==> src/rtl/text_cmd_engine.sv <==
// Text-mode VRAM command engine: buffers CPU cell writes and runs bulk clear/fill/scroll ops.
// Latency: a CPU write reaches vram_we one cycle after push into an empty FIFO; ops take a fixed cycle count from accept to done.
// Backpressure: cpu_ready drops when the write FIFO is full; cmd_ready is high only when idle, the FIFO is empty and no pop is in flight.
// Ports: clk/rst (sync, active-high); cpu_we/cpu_waddr/cpu_wdata/cpu_ready write path;
//        cmd_valid/cmd_op/cmd_line/cmd_char/cmd_ready command path; busy/done/err status;
//        vram_we/vram_waddr/vram_wdata write port, vram_re/vram_raddr/vram_rdata read port (rdata one cycle after re).
module text_cmd_engine #(
    parameter int COLS       = 80,
    parameter int ROWS       = 30,
    parameter int COL_BITS   = 8,
    parameter int ADDR_W     = 16,
    parameter int FIFO_DEPTH = 4
) (
    input  logic              clk,
    input  logic              rst,
    input  logic              cpu_we,
    input  logic [ADDR_W-1:0] cpu_waddr,
    input  logic [7:0]        cpu_wdata,
    output logic              cpu_ready,
    input  logic              cmd_valid,
    input  logic [1:0]        cmd_op,
    input  logic [7:0]        cmd_line,
    input  logic [7:0]        cmd_char,
    output logic              cmd_ready,
    output logic              busy,
    output logic              done,
    output logic              err,
    output logic              vram_we,
    output logic [ADDR_W-1:0] vram_waddr,
    output logic [7:0]        vram_wdata,
    output logic              vram_re,
    output logic [ADDR_W-1:0] vram_raddr,
    input  logic [7:0]        vram_rdata
);
    localparam int PTR_W = $clog2(FIFO_DEPTH);
    localparam logic [7:0] ROW_LAST = 8'(ROWS - 1);
    localparam logic [8:0] ROWS_9 = 9'(ROWS);
    localparam logic [1:0] OP_CLEAR_ALL  = 2'd0;
    localparam logic [1:0] OP_CLEAR_LINE = 2'd1;
    localparam logic [1:0] OP_FILL_ALL   = 2'd3;

    typedef enum logic [2:0] {IDLE, FILL, SC_RD, SC_WR, DONE} state_t;

    function automatic logic [ADDR_W-1:0] cell_addr(input logic [7:0] r, input logic [COL_BITS-1:0] c);
        return ADDR_W'({r, c});
    endfunction

    state_t               state_q, state_d;
    logic [7:0]           row_q, row_d, end_row_q, end_row_d;
    logic [COL_BITS-1:0]  col_q, col_d;
    logic [7:0]           char_q, char_d;
    logic                 err_q, err_d;
    logic                 col_last;

    logic                 eng_we, eng_re;
    logic [ADDR_W-1:0]    eng_waddr, eng_raddr;
    logic [7:0]           eng_wdata;

    // Write buffer: entries are {addr, data}
    logic [ADDR_W+7:0]    mem [FIFO_DEPTH];
    logic [PTR_W-1:0]     wr_ptr, rd_ptr;
    logic [PTR_W:0]       count;
    logic                 fifo_full, fifo_empty;
    logic                 push, push_store, pop, bypass, cmd_acc;
    logic                 pop_vld_q;
    logic [ADDR_W-1:0]    pop_addr_q;
    logic [7:0]           pop_data_q;

    assign fifo_full  = (count == (PTR_W+1)'(FIFO_DEPTH));
    assign fifo_empty = (count == '0);
    assign cpu_ready  = !fifo_full;
    assign cmd_ready  = (state_q == IDLE) && fifo_empty && !pop_vld_q;
    assign cmd_acc    = cmd_valid && cmd_ready;
    assign push       = cpu_we && cpu_ready;
    assign pop        = (state_q == IDLE) && !fifo_empty;
    // An idle engine with an empty buffer forwards the incoming write straight to the
    // output register, unless a command is starting this cycle and will own the port.
    assign bypass     = (state_q == IDLE) && fifo_empty && push && !cmd_acc;
    assign push_store = push && !bypass;
    assign col_last   = (col_q == COL_BITS'(COLS - 1));

    always_ff @(posedge clk) begin
        if (push_store) mem[wr_ptr] <= {cpu_waddr, cpu_wdata};
    end

    always_ff @(posedge clk) begin
        if (rst) begin
            wr_ptr     <= '0;
            rd_ptr     <= '0;
            count      <= '0;
            pop_vld_q  <= 1'b0;
            pop_addr_q <= '0;
            pop_data_q <= '0;
        end else begin
            if (push_store) wr_ptr <= wr_ptr + PTR_W'(1);
            if (pop)        rd_ptr <= rd_ptr + PTR_W'(1);
            case ({push_store, pop})
                2'b10:   count <= count + (PTR_W+1)'(1);
                2'b01:   count <= count - (PTR_W+1)'(1);
                default: ;
            endcase
            pop_vld_q <= pop || bypass;
            if (pop) begin
                pop_addr_q <= mem[rd_ptr][ADDR_W+7:8];
                pop_data_q <= mem[rd_ptr][7:0];
            end else if (bypass) begin
                pop_addr_q <= cpu_waddr;
                pop_data_q <= cpu_wdata;
            end
        end
    end

    always_ff @(posedge clk) begin
        if (rst) begin
            state_q   <= IDLE;
            row_q     <= '0;
            col_q     <= '0;
            end_row_q <= '0;
            char_q    <= '0;
            err_q     <= 1'b0;
        end else begin
            state_q   <= state_d;
            row_q     <= row_d;
            col_q     <= col_d;
            end_row_q <= end_row_d;
            char_q    <= char_d;
            err_q     <= err_d;
        end
    end

    always_comb begin
        state_d   = state_q;
        row_d     = row_q;
        col_d     = col_q;
        end_row_d = end_row_q;
        char_d    = char_q;
        err_d     = err_q;
        eng_we    = 1'b0;
        eng_re    = 1'b0;
        eng_waddr = '0;
        eng_raddr = '0;
        eng_wdata = '0;
        case (state_q)
            IDLE: begin
                if (cmd_acc) begin
                    err_d     = 1'b0;
                    row_d     = '0;
                    col_d     = '0;
                    end_row_d = ROW_LAST;
                    char_d    = 8'h20;
                    case (cmd_op)
                        OP_CLEAR_ALL: state_d = FILL;
                        OP_FILL_ALL: begin
                            state_d = FILL;
                            char_d  = cmd_char;
                        end
                        OP_CLEAR_LINE: begin
                            if ({1'b0, cmd_line} < ROWS_9) begin
                                row_d     = cmd_line;
                                end_row_d = cmd_line;
                                state_d   = FILL;
                            end else begin
                                err_d   = 1'b1;
                                state_d = DONE;
                            end
                        end
                        default: begin
                            // With a single row there is nothing to move; only the blank fill remains.
                            if (ROWS == 1) begin
                                state_d = FILL;
                            end else begin
                                row_d   = 8'd1;
                                state_d = SC_RD;
                            end
                        end
                    endcase
                end
            end
            FILL: begin
                eng_we    = 1'b1;
                eng_waddr = cell_addr(row_q, col_q);
                eng_wdata = char_q;
                if (col_last) begin
                    col_d = '0;
                    if (row_q == end_row_q) state_d = DONE;
                    else                    row_d   = row_q + 8'd1;
                end else begin
                    col_d = col_q + COL_BITS'(1);
                end
            end
            SC_RD: begin
                eng_re    = 1'b1;
                eng_raddr = cell_addr(row_q, col_q);
                state_d   = SC_WR;
            end
            SC_WR: begin
                // vram_rdata now holds cell (row, col) read in the previous cycle.
                eng_we    = 1'b1;
                eng_waddr = cell_addr(row_q - 8'd1, col_q);
                eng_wdata = vram_rdata;
                state_d   = SC_RD;
                if (col_last) begin
                    col_d = '0;
                    if (row_q == ROW_LAST) begin
                        state_d = FILL;
                        char_d  = 8'h20;
                    end else begin
                        row_d = row_q + 8'd1;
                    end
                end else begin
                    col_d = col_q + COL_BITS'(1);
                end
            end
            DONE:    state_d = IDLE;
            default: state_d = IDLE;
        endcase
    end

    // FIFO pops only land while idle and no command can start then, so the two
    // write sources never overlap.
    assign vram_we    = !rst && (pop_vld_q || eng_we);
    assign vram_waddr = rst ? '0 : (pop_vld_q ? pop_addr_q : eng_waddr);
    assign vram_wdata = rst ? '0 : (pop_vld_q ? pop_data_q : eng_wdata);
    assign vram_re    = !rst && eng_re;
    assign vram_raddr = rst ? '0 : eng_raddr;
    assign busy       = !rst && (state_q != IDLE);
    assign done       = !rst && (state_q == DONE);
    assign err        = !rst && err_q;
endmodule

==> config.mk <==
export PLATFORM = asap7
export DESIGN_NAME = text_cmd_engine
export DESIGN_NICKNAME = d
export VERILOG_FILES = /design/src/rtl/text_cmd_engine.sv
export SDC_FILE = /design/constraint.sdc
export NUM_CORES = 1
export LEC_CHECK = 0
export BUFFER_PORTS_ARGS = -buffer_cell BUFx2_ASAP7_75t_R
export CAP_MARGIN = 0
export CORE_MARGIN = 1
export CORE_UTILIZATION = 60
export CORNER = BC
export DETAILED_ROUTE_END_ITERATION = 10
export PLACE_DENSITY_LB_ADDON = 0.12
export SYNTH_ARGS = -nofsm -noshare
export SYNTH_HDL_FRONTEND = slang
export SYNTH_SLANG_ARGS = --single-unit
==> constraint.sdc <==
# times in ps, capacitances in fF
create_clock -name clk -period 460 [get_ports clk]
set_input_delay 69 -clock clk [delete_from_list [all_inputs] [get_ports clk]]
set_output_delay 69 -clock clk [all_outputs]
set_load 2 [all_outputs]
==> asap7_excerpts/config.mk <==
# From asap7/config.mk (excerpt)
# The design's config.mk overrides what is set with ?=.
export DONT_USE_CELLS          = *x1p*_ASAP7* *xp*_ASAP7*
export DONT_USE_CELLS          += SDF* ICG*
export IO_PLACER_H             ?= M4
export IO_PLACER_V             ?= M5
export MIN_ROUTING_LAYER       ?= M2
export MIN_CLK_ROUTING_LAYER   ?= M4
export MAX_ROUTING_LAYER       ?= M7
==> asap7_excerpts/tech.lef <==
# From asap7/lef/asap7_tech_1x_201209.lef (excerpt)
LAYER M1
  TYPE ROUTING ;
  DIRECTION VERTICAL ;
  PITCH 0.036 ;
  WIDTH 0.018 ;
END M1
LAYER M2
  TYPE ROUTING ;
  DIRECTION HORIZONTAL ;
  WIDTH 0.018 ;
  PITCH 0.045 0.036 ;
END M2
LAYER M3
  TYPE ROUTING ;
  DIRECTION VERTICAL ;
  PITCH 0.036 ;
  WIDTH 0.018 ;
END M3
LAYER M4
  TYPE ROUTING ;
  DIRECTION HORIZONTAL ;
  PITCH 0.048 ;
  WIDTH 0.024 ;
END M4
LAYER M5
  TYPE ROUTING ;
  DIRECTION VERTICAL ;
  PITCH 0.048 ;
  WIDTH 0.024 ;
END M5
LAYER M6
  TYPE ROUTING ;
  DIRECTION HORIZONTAL ;
  PITCH 0.064 ;
  WIDTH 0.032 ;
END M6
LAYER M7
  TYPE ROUTING ;
  DIRECTION VERTICAL ;
  PITCH 0.064 ;
  WIDTH 0.032 ;
  TYPE ROUTING ;
  DIRECTION VERTICAL ;
END M7
# From asap7/lef/asap7sc7p5t_28_R_1x_220121a.lef (excerpt)
SITE asap7sc7p5t
  CLASS CORE ;
  SIZE 0.054 BY 0.270 ;
END asap7sc7p5t
==> asap7_excerpts/setRC.tcl <==
# From asap7/setRC.tcl (excerpt)
# kohm/um and fF/um, for estimates until the routed wires are extracted.
set_layer_rc -layer M2 -resistance 4.62311E-02 -capacitance 1.84542E-01
set_layer_rc -layer M3 -resistance 3.63251E-02 -capacitance 1.53955E-01
set_layer_rc -layer M4 -resistance 2.03083E-02 -capacitance 1.89434E-01
set_layer_rc -layer M5 -resistance 1.93005E-02 -capacitance 1.71593E-01
set_layer_rc -layer M6 -resistance 1.18619E-02 -capacitance 1.76146E-01
set_layer_rc -layer M7 -resistance 1.25311E-02 -capacitance 1.47030E-01
set_wire_rc -signal -resistance 3.23151E-02 -capacitance 1.73323E-01
set_wire_rc -clock -resistance 5.13971E-02 -capacitance 1.44549E-01
==> asap7_excerpts/cells.lib <==
/* Parts of the Liberty data used for synthesis and timing (excerpt, values as in the source). It
   holds, for a selection of cell families, the type with the most total area after synthesis of the
   first run. Some cells of the worst setup path after synthesis of the first run are included. Some
   of that path's arcs have their delay table, in full. The other tables are samples, cut to their
   first index points. Units and nominal conditions, the same in each file, are given once.
   Everything else is left out. */
/* asap7/lib/NLDM/asap7sc7p5t_INVBUF_RVT_FF_nldm_220122.lib.gz */
library (asap7sc7p5t_INVBUF_RVT_FF_nldm_211120) {
  delay_model : table_lookup;
  capacitive_load_unit (1,ff);
  leakage_power_unit : "1pW";
  time_unit : "1ps";
  voltage_unit : "1V";
  nom_temperature : 0;
  nom_voltage : 0.77;
  operating_conditions (PVT_0P77V_0C) {
    process : 1;
    temperature : 0;
    voltage : 0.77;
  }
  lu_table_template (delay_template_7x7_x1) {
    variable_1 : input_net_transition;
    variable_2 : total_output_net_capacitance;
  }
  cell (BUFx2_ASAP7_75t_R) {
    area : 0.0729;
    leakage_power () {
      value : 86.9786;
    }
    pin (Y) {
      direction : output;
      function : "A";
    }
    pin (A) {
      direction : input;
      capacitance : 0.577042;
    }
  }
  cell (BUFx3_ASAP7_75t_R) {
    area : 0.08748;
    pin (Y) {
      direction : output;
      function : "A";
      timing () {
        related_pin : "A";
        timing_sense : positive_unate;
        timing_type : combinational;
        cell_fall (delay_template_7x7_x1) {
          index_1 ("5, 10, 20, 40, 80, 160, 320");
          index_2 ("1.44, 2.88, 5.76, 11.52, 23.04, 46.08, 92.16");
          values ( \
            "12.1753, 13.7857, 16.5021, 21.2998, 30.376, 48.2728, 83.9723", \
            "13.7892, 15.4008, 18.1104, 22.91, 31.9999, 49.9048, 85.5989", \
            "16.8735, 18.4813, 21.196, 26.0084, 35.091, 52.977, 88.6855", \
            "21.4569, 23.1935, 26.0286, 30.9357, 40.0614, 57.9568, 93.6266", \
            "27.9178, 29.7985, 32.795, 37.8172, 47.0131, 64.9496, 100.498", \
            "36.7644, 38.8452, 42.1467, 47.4446, 56.6964, 74.5096, 110.114", \
            "49.6091, 51.953, 55.6697, 61.3955, 71.0156, 88.8578, 124.479" \
          );
        }
      }
    }
    pin (A) {
      direction : input;
      capacitance : 0.693513;
    }
  }
}
/* asap7/lib/NLDM/asap7sc7p5t_OA_RVT_FF_nldm_211120.lib.gz */
library (asap7sc7p5t_OA_RVT_FF_nldm_211120) {
  power_lut_template (power_template_7x7_x1) {
    variable_1 : input_transition_time;
    variable_2 : total_output_net_capacitance;
  }
  cell (OA211x2_ASAP7_75t_R) {
    area : 0.11664;
    leakage_power () {
      value : 109.87;
    }
    pin (Y) {
      direction : output;
      function : "(A1 * B * C) + (A2 * B * C)";
      internal_power () {
        related_pin : "C";
        when : "(!A1 * A2 * B)";
        rise_power (power_template_7x7_x1) {
          index_1 ("5, 10, 20");
          index_2 ("1.44, 2.88");
          values ( \
            "0.241871, 0.248194", \
            "0.239628, 0.245737", \
            "0.236844, 0.242005" \
          );
        }
      }
    }
    pin (A1) {
      direction : input;
      capacitance : 0.541166;
    }
    pin (A2) {
      direction : input;
      capacitance : 0.570419;
    }
    pin (B) {
      direction : input;
      capacitance : 0.437017;
    }
    pin (C) {
      direction : input;
      capacitance : 0.447261;
    }
  }
}
/* asap7/lib/NLDM/asap7sc7p5t_SIMPLE_RVT_FF_nldm_211120.lib.gz */
library (asap7sc7p5t_SIMPLE_RVT_FF_nldm_250407) {
  lu_table_template (delay_template_7x7) {
    variable_1 : input_net_transition;
    variable_2 : total_output_net_capacitance;
  }
  cell (AND3x1_ASAP7_75t_R) {
    area : 0.08748;
    pin (Y) {
      direction : output;
      function : "(A * B * C)";
      timing () {
        related_pin : "C";
        timing_sense : positive_unate;
        timing_type : combinational;
        cell_rise (delay_template_7x7) {
          index_1 ("5, 10, 20, 40, 80, 160, 320");
          index_2 ("0.72, 1.44, 2.88, 5.76, 11.52, 23.04, 46.08");
          values ( \
            "17.1344, 19.7394, 24.1915, 32.1907, 47.435, 77.6336, 137.918", \
            "17.804, 20.4043, 24.8589, 32.8505, 48.1122, 78.3154, 138.603", \
            "19.0026, 21.6116, 26.0782, 34.0846, 49.3432, 79.5548, 139.834", \
            "20.7297, 23.4116, 27.9541, 36.0842, 51.4143, 81.6178, 141.896", \
            "23.4045, 26.1564, 30.7353, 38.9204, 54.353, 84.6764, 144.965", \
            "27.0181, 29.9648, 34.7576, 43.1155, 58.604, 88.9535, 149.403", \
            "31.4445, 34.7351, 39.9432, 48.6956, 64.5387, 95.1238, 155.654" \
          );
        }
      }
    }
    pin (A) {
      direction : input;
      capacitance : 0.653322;
    }
    pin (B) {
      direction : input;
      capacitance : 0.612447;
    }
    pin (C) {
      direction : input;
      capacitance : 0.645417;
    }
  }
  cell (NAND2x1_ASAP7_75t_R) {
    area : 0.08748;
    cell_leakage_power : 73.0228;
    leakage_power () {
      value : 73.0228;
    }
    pin (Y) {
      direction : output;
      function : "(!A) + (!B)";
    }
    pin (A) {
      direction : input;
      capacitance : 1.07898;
    }
    pin (B) {
      direction : input;
      capacitance : 1.08055;
    }
  }
  cell (NOR2x1_ASAP7_75t_R) {
    area : 0.08748;
    cell_leakage_power : 45.8729;
    leakage_power () {
      value : 45.8729;
    }
    pin (Y) {
      direction : output;
      function : "(!A * !B)";
    }
    pin (A) {
      direction : input;
      capacitance : 1.08944;
    }
    pin (B) {
      direction : input;
      capacitance : 1.10419;
    }
  }
}
/* asap7/lib/NLDM/asap7sc7p5t_SEQ_RVT_FF_nldm_220123.lib */
library (asap7sc7p5t_SEQ_RVT_FF_nldm_220123) {
  lu_table_template (delay_template_7x7) {
    variable_1 : input_net_transition;
    variable_2 : total_output_net_capacitance;
  }
  power_lut_template (passive_power_template_7x1) {
    variable_1 : input_transition_time;
  }
  cell (DFFHQNx1_ASAP7_75t_R) {
    area : 0.2916;
    leakage_power () {
      value : 150.698;
    }
    pin (QN) {
      direction : output;
      function : "IQN";
      timing () {
        related_pin : "CLK";
        timing_sense : non_unate;
        timing_type : rising_edge;
        cell_fall (delay_template_7x7) {
          index_1 ("5, 10, 20, 40, 80, 160, 320");
          index_2 ("0.72, 1.44, 2.88, 5.76, 11.52, 23.04, 46.08");
          values ( \
            "32.221, 35.789, 41.5655, 50.4255, 65.2031, 92.4605, 145.878", \
            "33.746, 37.3171, 43.095, 51.954, 66.7169, 93.9906, 147.409", \
            "36.461, 40.0331, 45.8049, 54.6668, 69.46, 96.7046, 150.123", \
            "40.3932, 43.9543, 49.7248, 58.5865, 73.3693, 100.627, 154.045", \
            "45.564, 49.1282, 54.8955, 63.7651, 78.5317, 105.809, 159.231", \
            "52.3004, 55.8437, 61.6145, 70.4879, 85.2735, 112.537, 165.966", \
            "60.604, 64.1543, 69.9242, 78.7897, 93.5819, 120.861, 174.31" \
          );
        }
      }
    }
    pin (CLK) {
      direction : input;
      capacitance : 0.52201;
      internal_power () {
        when : "(!D * !QN)";
        fall_power (passive_power_template_7x1) {
          index_1 ("5, 10, 20");
          values ( \
            "0.729938, 0.724046, 0.718802" \
          );
        }
      }
    }
    pin (D) {
      direction : input;
      capacitance : 0.62135;
    }
    ff (IQN,IQNN) {
      clocked_on : "CLK";
      next_state : "!D";
    }
  }
}
The excerpt's cells in the synthesized netlist of the first run

Cells by type:

| cell                          | count | total area (um^2) |
|---|---|---|
| DFFHQNx1                      | 163   | 47.531 |
| OA211x2                       | 86    | 10.031 |
| NAND2x1                       | 113   | 9.885 |
| NOR2x1                        | 108   | 9.448 |
| BUFx2                         | 72    | 5.249 |
| AND3x1                        | 36    | 3.149 |
| BUFx3                         | 3     | 0.262 |
| types not in the excerpt (27) | 423   | 38.622 |
| total                         | 1004  | 124.178 |

Worst setup path after synthesis of the first run, arc by arc

OpenSTA, ideal clock, no wires.

Path type: reg-to-output
Clock arrival at the launching flip-flop: 0.0 ps

Arcs:

| cell     | timing arc | edge in and out | input slew (ps) | fanout | load (fF) | cell delay (ps) |
|---|---|---|---|---|---|---|
| DFFHQNx1 | CLK to QN  | rise to fall    | 0.0             | 3      | 2.61      | 39.0 |
| BUFx3    | A to Y     | fall to fall    | 23.4            | 10     | 7.03      | 23.1 |
| INVx1    | A to Y     | fall to rise    | 15.1            | 4      | 2.45      | 13.1 |
| AND3x1   | B to Y     | rise to rise    | 18.0            | 3      | 2.24      | 24.3 |
| AND3x1   | C to Y     | rise to rise    | 18.3            | 3      | 2.24      | 23.9 |
| AND3x1   | C to Y     | rise to rise    | 18.2            | 1      | 1.01      | 19.9 |
| XNOR2x2  | B to Y     | rise to fall    | 11.4            | 1      | 1.08      | 25.4 |
| OAI21x1  | A2 to Y    | fall to rise    | 7.7             | 1      | 2.00      | 11.6 |

Data arrival time: 180.1 ps
Required time: 391.0 ps
Setup slack: 210.9 ps

==> out/qor.yml, run 1 <==
outcome:
  status: "complete, no violations"
clock_network:
  htreeDepth: 4
  clockBufferDepth: 2
  root_buffer: "BUFx4"
  postCtsSetupBuffers: 0
  cts_buffers: 17
  cts_tree: "done"
  insertion_delay_ps: 65
  hold_buffers: 0
  ctsResizeCount: 0
  clkSinkCount: 163
  clk_pin_slew_worst_paths_ps: 15
die:
  dieArea_um2: 269
  start_util: 0.618
  num_rows: 52
  core_um2: 201
  die_w_um: 16.4
  die_y_um: 16.4
  io_pins: 101
finish:
  area_delta_synth_final_pct: 9.25
  layoutNonFillerInstCount: 1173
  register_area_um2: 47.5
  utilization: 0.675
  drive_above_1_share: 0.355
  final_nets: 1111
  final_cell_mix: "DFFHQNx1 (162), NAND2x1 (113), NOR2x1 (108)"
  final_common_cell: "DFFHQNx1"
  multi_input_area_um2: 66.5
  fillers: 1106
  n_antenna_cell: 0
synthesis:
  synth_warnings: 1
  ys_seq_elements: 163
  synthesis.nets: 1058
  netlist_instances: 1004
  synth.avg_cell_area_um2: 0.124
  syn_area_um2: 124
  seq_area_frac_synth: 0.383
  yosys.cell_types.count: 34
hold_path:
  hold_path_class: "in2reg"
  whs_path_depth: 2
critical_path:
  cp.required_ps: 391
  cp-end-kind: "primary output"
  start_kind: "flop"
  crit_fanout: 12
  rr_startpoint: "state_q[1]$_SDFFE_PP0P_"
  critPathLaunch: "state_q[1]$_SDFFE_PP0P_"
  reg2reg_slack_ps: 138
  regToRegEndpoint: "pop_data_q[6]$_SDFFE_PP0P_"
  arrival_ps: 279
  endpoint: "vram_waddr[15]"
  crit_type: "reg2out"
  r2r_cells: 6
timing:
  hold_viol: 0
  rsz0062_at_grt: "false"
  slew_headroom: 0.521
  fmax_mhz: 2870
  post-route-min-period_ps: 348
  fin_skew_ps: 5.98
  setup_violations: 0
  worst_pin_slew_ps: 153
  drv_slew: 0
  period_share: 0.757
  tns_ps: 0
route:
  viasPerCell: 7.47
  vias: 8762
  ant_nets: 0
  wl_per_cell_um: 2.00
  first_iter_violations: 315
  drc_errors: 0
  routed_wl_um: 2340
  drt_pass1_iterations: 4
global_routing:
  grt_pass1_vias: 7789
  grt_pass1_wl_um: 3770
  grt_most_used_layer: "M2"
  m3_usage: 0.198
  grt.m4_usage: 0.0233
  use_m2: 0.270
  grt_max_degree: 52
  grt.total_usage: 0.107
  overflow: 0
placement:
  place_inst: 1142
  gp_congestion: 0.595
  hpwl_um: 1610
  io_buffers: 100
job:
  cap_viol_max_count: 0
pwr:
  power_density_nw_per_um2: 22200
  leakage_nw: 85.0
  vdd_ir_drop_max_mv: 6.89
[critical path: stages, from the launching register on]
cell and delay, ps:
DFFHQNx1 64, INVx1 26, AND3x1 28, AND3x1 26, AND3x1 21, XNOR2x2 26
OAI21x1 8, BUFx2 16
[cell type report]
class,instances,share of cell area
multi-input combinational,665,0.490
sequential,163,0.350
timing repair buffer,111,0.0617
clock buffer,23,0.0364
inverter,99,0.0319
tap,104,0.0224
clock inverter,8,0.00688
[layer usage]
metal	share of wire	wire, um	vias to the layer above
M7	0	0	-
M6	0	0	0
M5	0.032	74	0
M2	0.42	986	4653
M4	0.097	227	74
M3	0.45	1050	520
M1	-	-	3515
[synth_stat cells]
library cell	instances	area, um2
AND5x1	1	0.117
AO21x1	56	4.90
AOI21x1	2	0.233
BUFx6f	2	0.292
BUFx2	72	5.25
NOR2x1	108	9.45
AO32x1	7	0.816
OA21x2	93	9.49
INVx1	99	4.33
OA33x2	1	0.146
NAND2x1	113	9.89
OR5x1	2	0.233
OR2x2	7	0.612
OAI21x1	11	1.28
OR4x1	7	0.714
OR3x1	47	4.11
AND3x1	36	3.15
NOR3x1	1	0.160
DFFHQNx1	163	47.5
AND2x2	27	2.36
AND4x2	1	0.117
OR2x4	1	0.117
OA22x2	3	0.437
XOR2x2	6	0.962
AO222x2	1	0.175
OAI22x1	5	0.729
NAND3x1	3	0.481
XNOR2x2	11	1.76
AOI211x1	4	0.700
AO221x1	14	2.04
AOI22x1	4	0.583
OA211x2	86	10.0
BUFx3	3	0.262
AND4x1	7	0.714
[report_power, final]
part | internal [mW] | switching (mW) | total (mW)
Combinational | 0.723 | 0.600 | 1.32
Clock | 0.314 | 0.216 | 0.530
Sequential | 0.946 | 0.211 | 1.16
[sequential cells by signal, summed over array words and instances (netlist names), 5 cells and up, named ones only]
name        count
pop_addr_q     16
char_q          8
end_row_q       5
col_q           8
row_q           8
mem            96
pop_data_q      8
[worst min path at each step]
stage / slack, ps / end / from
detailed placement: 45 / mem[3][11]$_DFFE_PP_ / mem[3][11]$_DFFE_PP_
global placement: 45 / mem[2][13]$_DFFE_PP_ / mem[2][13]$_DFFE_PP_
finish: 23 / mem[0][0]$_DFFE_PP_ / cpu_wdata[0]
floorplan: 43 / row_q[4]$_SDFFE_PP0P_ / row_q[4]$_SDFFE_PP0P_
global route: 21 / mem[0][0]$_DFFE_PP_ / cpu_wdata[0]
CTS: 24 / mem[0][8]$_DFFE_PP_ / cpu_waddr[0]
[logic make-up (layout without fill, tap and decap cells)]
logic type | count (synthesis) | after routing | share of synthesized area
AND/OR/NAND/NOR | 361 | 361 | 0.259
AO/OA/AOI/OAI | 287 | 287 | 0.254
buffers and inverters | 176 | 241 | 0.0816
flip-flops | 163 | 163 | 0.383
XOR/XNOR | 17 | 17 | 0.0220
[metrics by stage]
stage | hold WS [ps] | worst slack [ps] | instance area (um2) | power (mW)
global placement | 44.9 | 144 | 130 | 2.48
detailed placement | 44.7 | 139 | 130 | 2.49
CTS | 23.6 | 114 | 136 | 3.01
floorplan | 42.8 | 211 | 124 | 2.38
global route | 21.0 | 104 | 136 | 3.11
finish | 22.6 | 112 | 136 | 3.01
No activity file was read; power rests on OpenSTA's default activity.
==> inputs of run 2 (changes only) <==
- CORE_UTILIZATION: 60 -> 54
- clock period: 460 -> 315 ps (I/O delays scaled with it)
==> run 2 against run 1 <==
Net effect:
- first-iteration DRC count shrank 10%
- combinational power rose by 52%
- setup slack got worse by 100 ps
- clock power up 46%
- flip-flop and latch count is the same
- critical endpoint is now vram_waddr[13]
==> out/qor.yml, run 2 (same netlist as run 1, synthesis figures left out) <==
outcome:
  status: "complete, no violations"
clock_network:
  cts_tree: "done"
  clockBufferDepth: 2
  clkSinkCount: 163
  root_buffer: "BUFx4"
  cts_buffers: 17
  insertion_delay_ps: 64
  clk_pin_slew_worst_paths_ps: 14
  htreeDepth: 4
critical_path:
  reg2reg_slack_ps: 40
  cp-end-kind: "primary output"
  arrival_ps: 257
  rr_startpoint: "state_q[2]$_SDFFE_PP0P_"
  crit_fanout: 18
  cp.required_ps: 268
  start_kind: "flop"
  r2r_cells: 7
  crit_type: "reg2out"
  regToRegEndpoint: "row_q[3]$_SDFFE_PP0P_"
finish:
  layoutNonFillerInstCount: 1210
  top_register: "mem"
  largest_reg_flops: 96
  fillers: 1289
  utilization: 0.618
  drive_above_1_share: 0.378
  n_antenna_cell: 0
  top_regs: "mem x96, pop_addr_q x16"
  stdcell_area_um2: 139
  final_nets: 1141
  final_cell_mix: "DFFHQNx1 (158), NAND2x1 (112), BUFx2 (109)"
  area_delta_synth_final_pct: 11.8
  final_common_cell: "DFFHQNx1"
global_routing:
  grt_pass1_vias: 7989
  grt_pass1_wl_um: 3850
  overflow: 0
  grt_max_degree: 50
  grt.total_usage: 0.0988
route:
  drc_errors: 0
  first_iter_violations: 282
  drt_pass1_iterations: 4
  vias: 8808
  wl_per_cell_um: 1.98
  routed_wl_um: 2400
  ant_nets: 0
  viasPerCell: 7.28
timing:
  tns_ps: 0
  rsz0062_at_grt: "false"
  setup_violations: 0
  fmax_mhz: 3290
  drv_slew: 0
  period_share: 0.965
  slew_headroom: 0.598
  hold_viol: 0
  post-route-min-period_ps: 304
  fin_skew_ps: 5.41
  worst_pin_slew_ps: 128
placement:
  gp_congestion: 0.620
  hpwl_um: 1660
  io_buffers: 100
  place_inst: 1164
  dpl_cell_area_um2: 132
pwr:
  p_sw_frac: 0.345
  power.internal_mw: 2.91
  seqPwrFrac: 0.373
  power_density_nw_per_um2: 32000
  power_frac_clock: 0.174
  power_switching_mw: 1.53
  vdd_ir_drop_max_mv: 11.2
  power_frac_comb: 0.453
  leakage_nw: 88.3
die:
  dieArea_um2: 295
  core_um2: 225
  die_y_um: 17.2
  io_pins: 101
  start_util: 0.553
  die_w_um: 17.2
  num_rows: 55
hold_path:
  whs_path_depth: 2
  min_from: "cpu_waddr[14]"
  whs_endpoint: "mem[1][22]$_DFFE_PP_"
  hold_path_class: "in2reg"
job:
  cap_viol_max_count: 0
## run 2: changes by cell type in the layout (fill, tap and decap cells not counted), moves of 3 or more
cell      delta
BUFx3       +18
BUFx2        +7
DFFHQNx1     -4
DFFHQNx2     +4
INVx3        -4
BUFx12       +3
BUFx6f       +3
## run 2: final cells by class
type	count	area (um2)	area share
Clock buffer	23	4.74	0.0341
Tap cell	110	3.21	0.0231
Timing Repair Buffer	141	11.0	0.0795
Multi-Input combinational cell	665	66.6	0.479
Inverter	99	4.33	0.0312
Clock inverter	9	1.37	0.00987
Sequential cell	163	47.6	0.343
## run 2: worst max-delay path, cell delays in order, from the launching register on
cell and delay, ps:
DFFHQNx1 45, BUFx3 24, INVx1 8, BUFx3 23
OR3x1 40, OAI22x1 17, AND2x2 17, BUFx2 15
## run 2: through the flow
stage | hold slack, ps | total power [mW] | setup slack, ps
2_1_floorplan | 42.8 | 3.48 | 79.1
3_3_place_gp | 44.9 | 3.65 | 45.8
3_5_place_dp | 44.7 | 3.67 | 43.1
4_1_cts | 0.443 | 4.43 | 4.77
5_1_grt | 0.0527 | 4.59 | 1.56
6_report | 1.90 | 4.44 | 11.1
## run 2: worst max path at each step
stage,startpoint,to,depth (start not counted)
2_1_floorplan,state_q[0]$_SDFFE_PP0P_,mem[3][13]$_DFFE_PP_,8
3_3_place_gp,state_q[0]$_SDFFE_PP0P_,row_q[3]$_SDFFE_PP0P_,7
3_5_place_dp,state_q[2]$_SDFFE_PP0P_,row_q[3]$_SDFFE_PP0P_,7
4_1_cts,row_q[0]$_SDFFE_PP0P_,vram_waddr[15],7
5_1_grt,pop_vld_q$_SDFF_PP0_,vram_waddr[13],7
6_report,pop_vld_q$_SDFF_PP0_,vram_waddr[13],7
## run 2: power by group through the flow
stage               Combinational [mW]  Sequential [mW]  Clock (mW)
floorplan                         1.84             1.64           0
global placement                  1.96             1.69           0
global route                      2.10             1.68       0.806
CTS                               1.99             1.66       0.783
finish                            2.01             1.66       0.775
detailed placement                1.98             1.69           0
## run 2: what timing repair did
| action | CTS | global route |
|---|---|---|
| setup buffers | 1 | 4 |
| hold endpoints to repair | 0 | 25 |
| endpoints found under the setup margin | 3 | 9 |
| resized for setup | 2 | 3 |
| hold buffers | 0 | 9 |
## run 2: routing by layer
metal	track usage	vias to the layer above	wire length [um]
M1	-	3576	-
M5	0.0239	0	60
M7	0	-	0
M2	0.244	4712	1030
M6	0	0	0
M4	0.0261	69	200
M3	0.188	451	1110
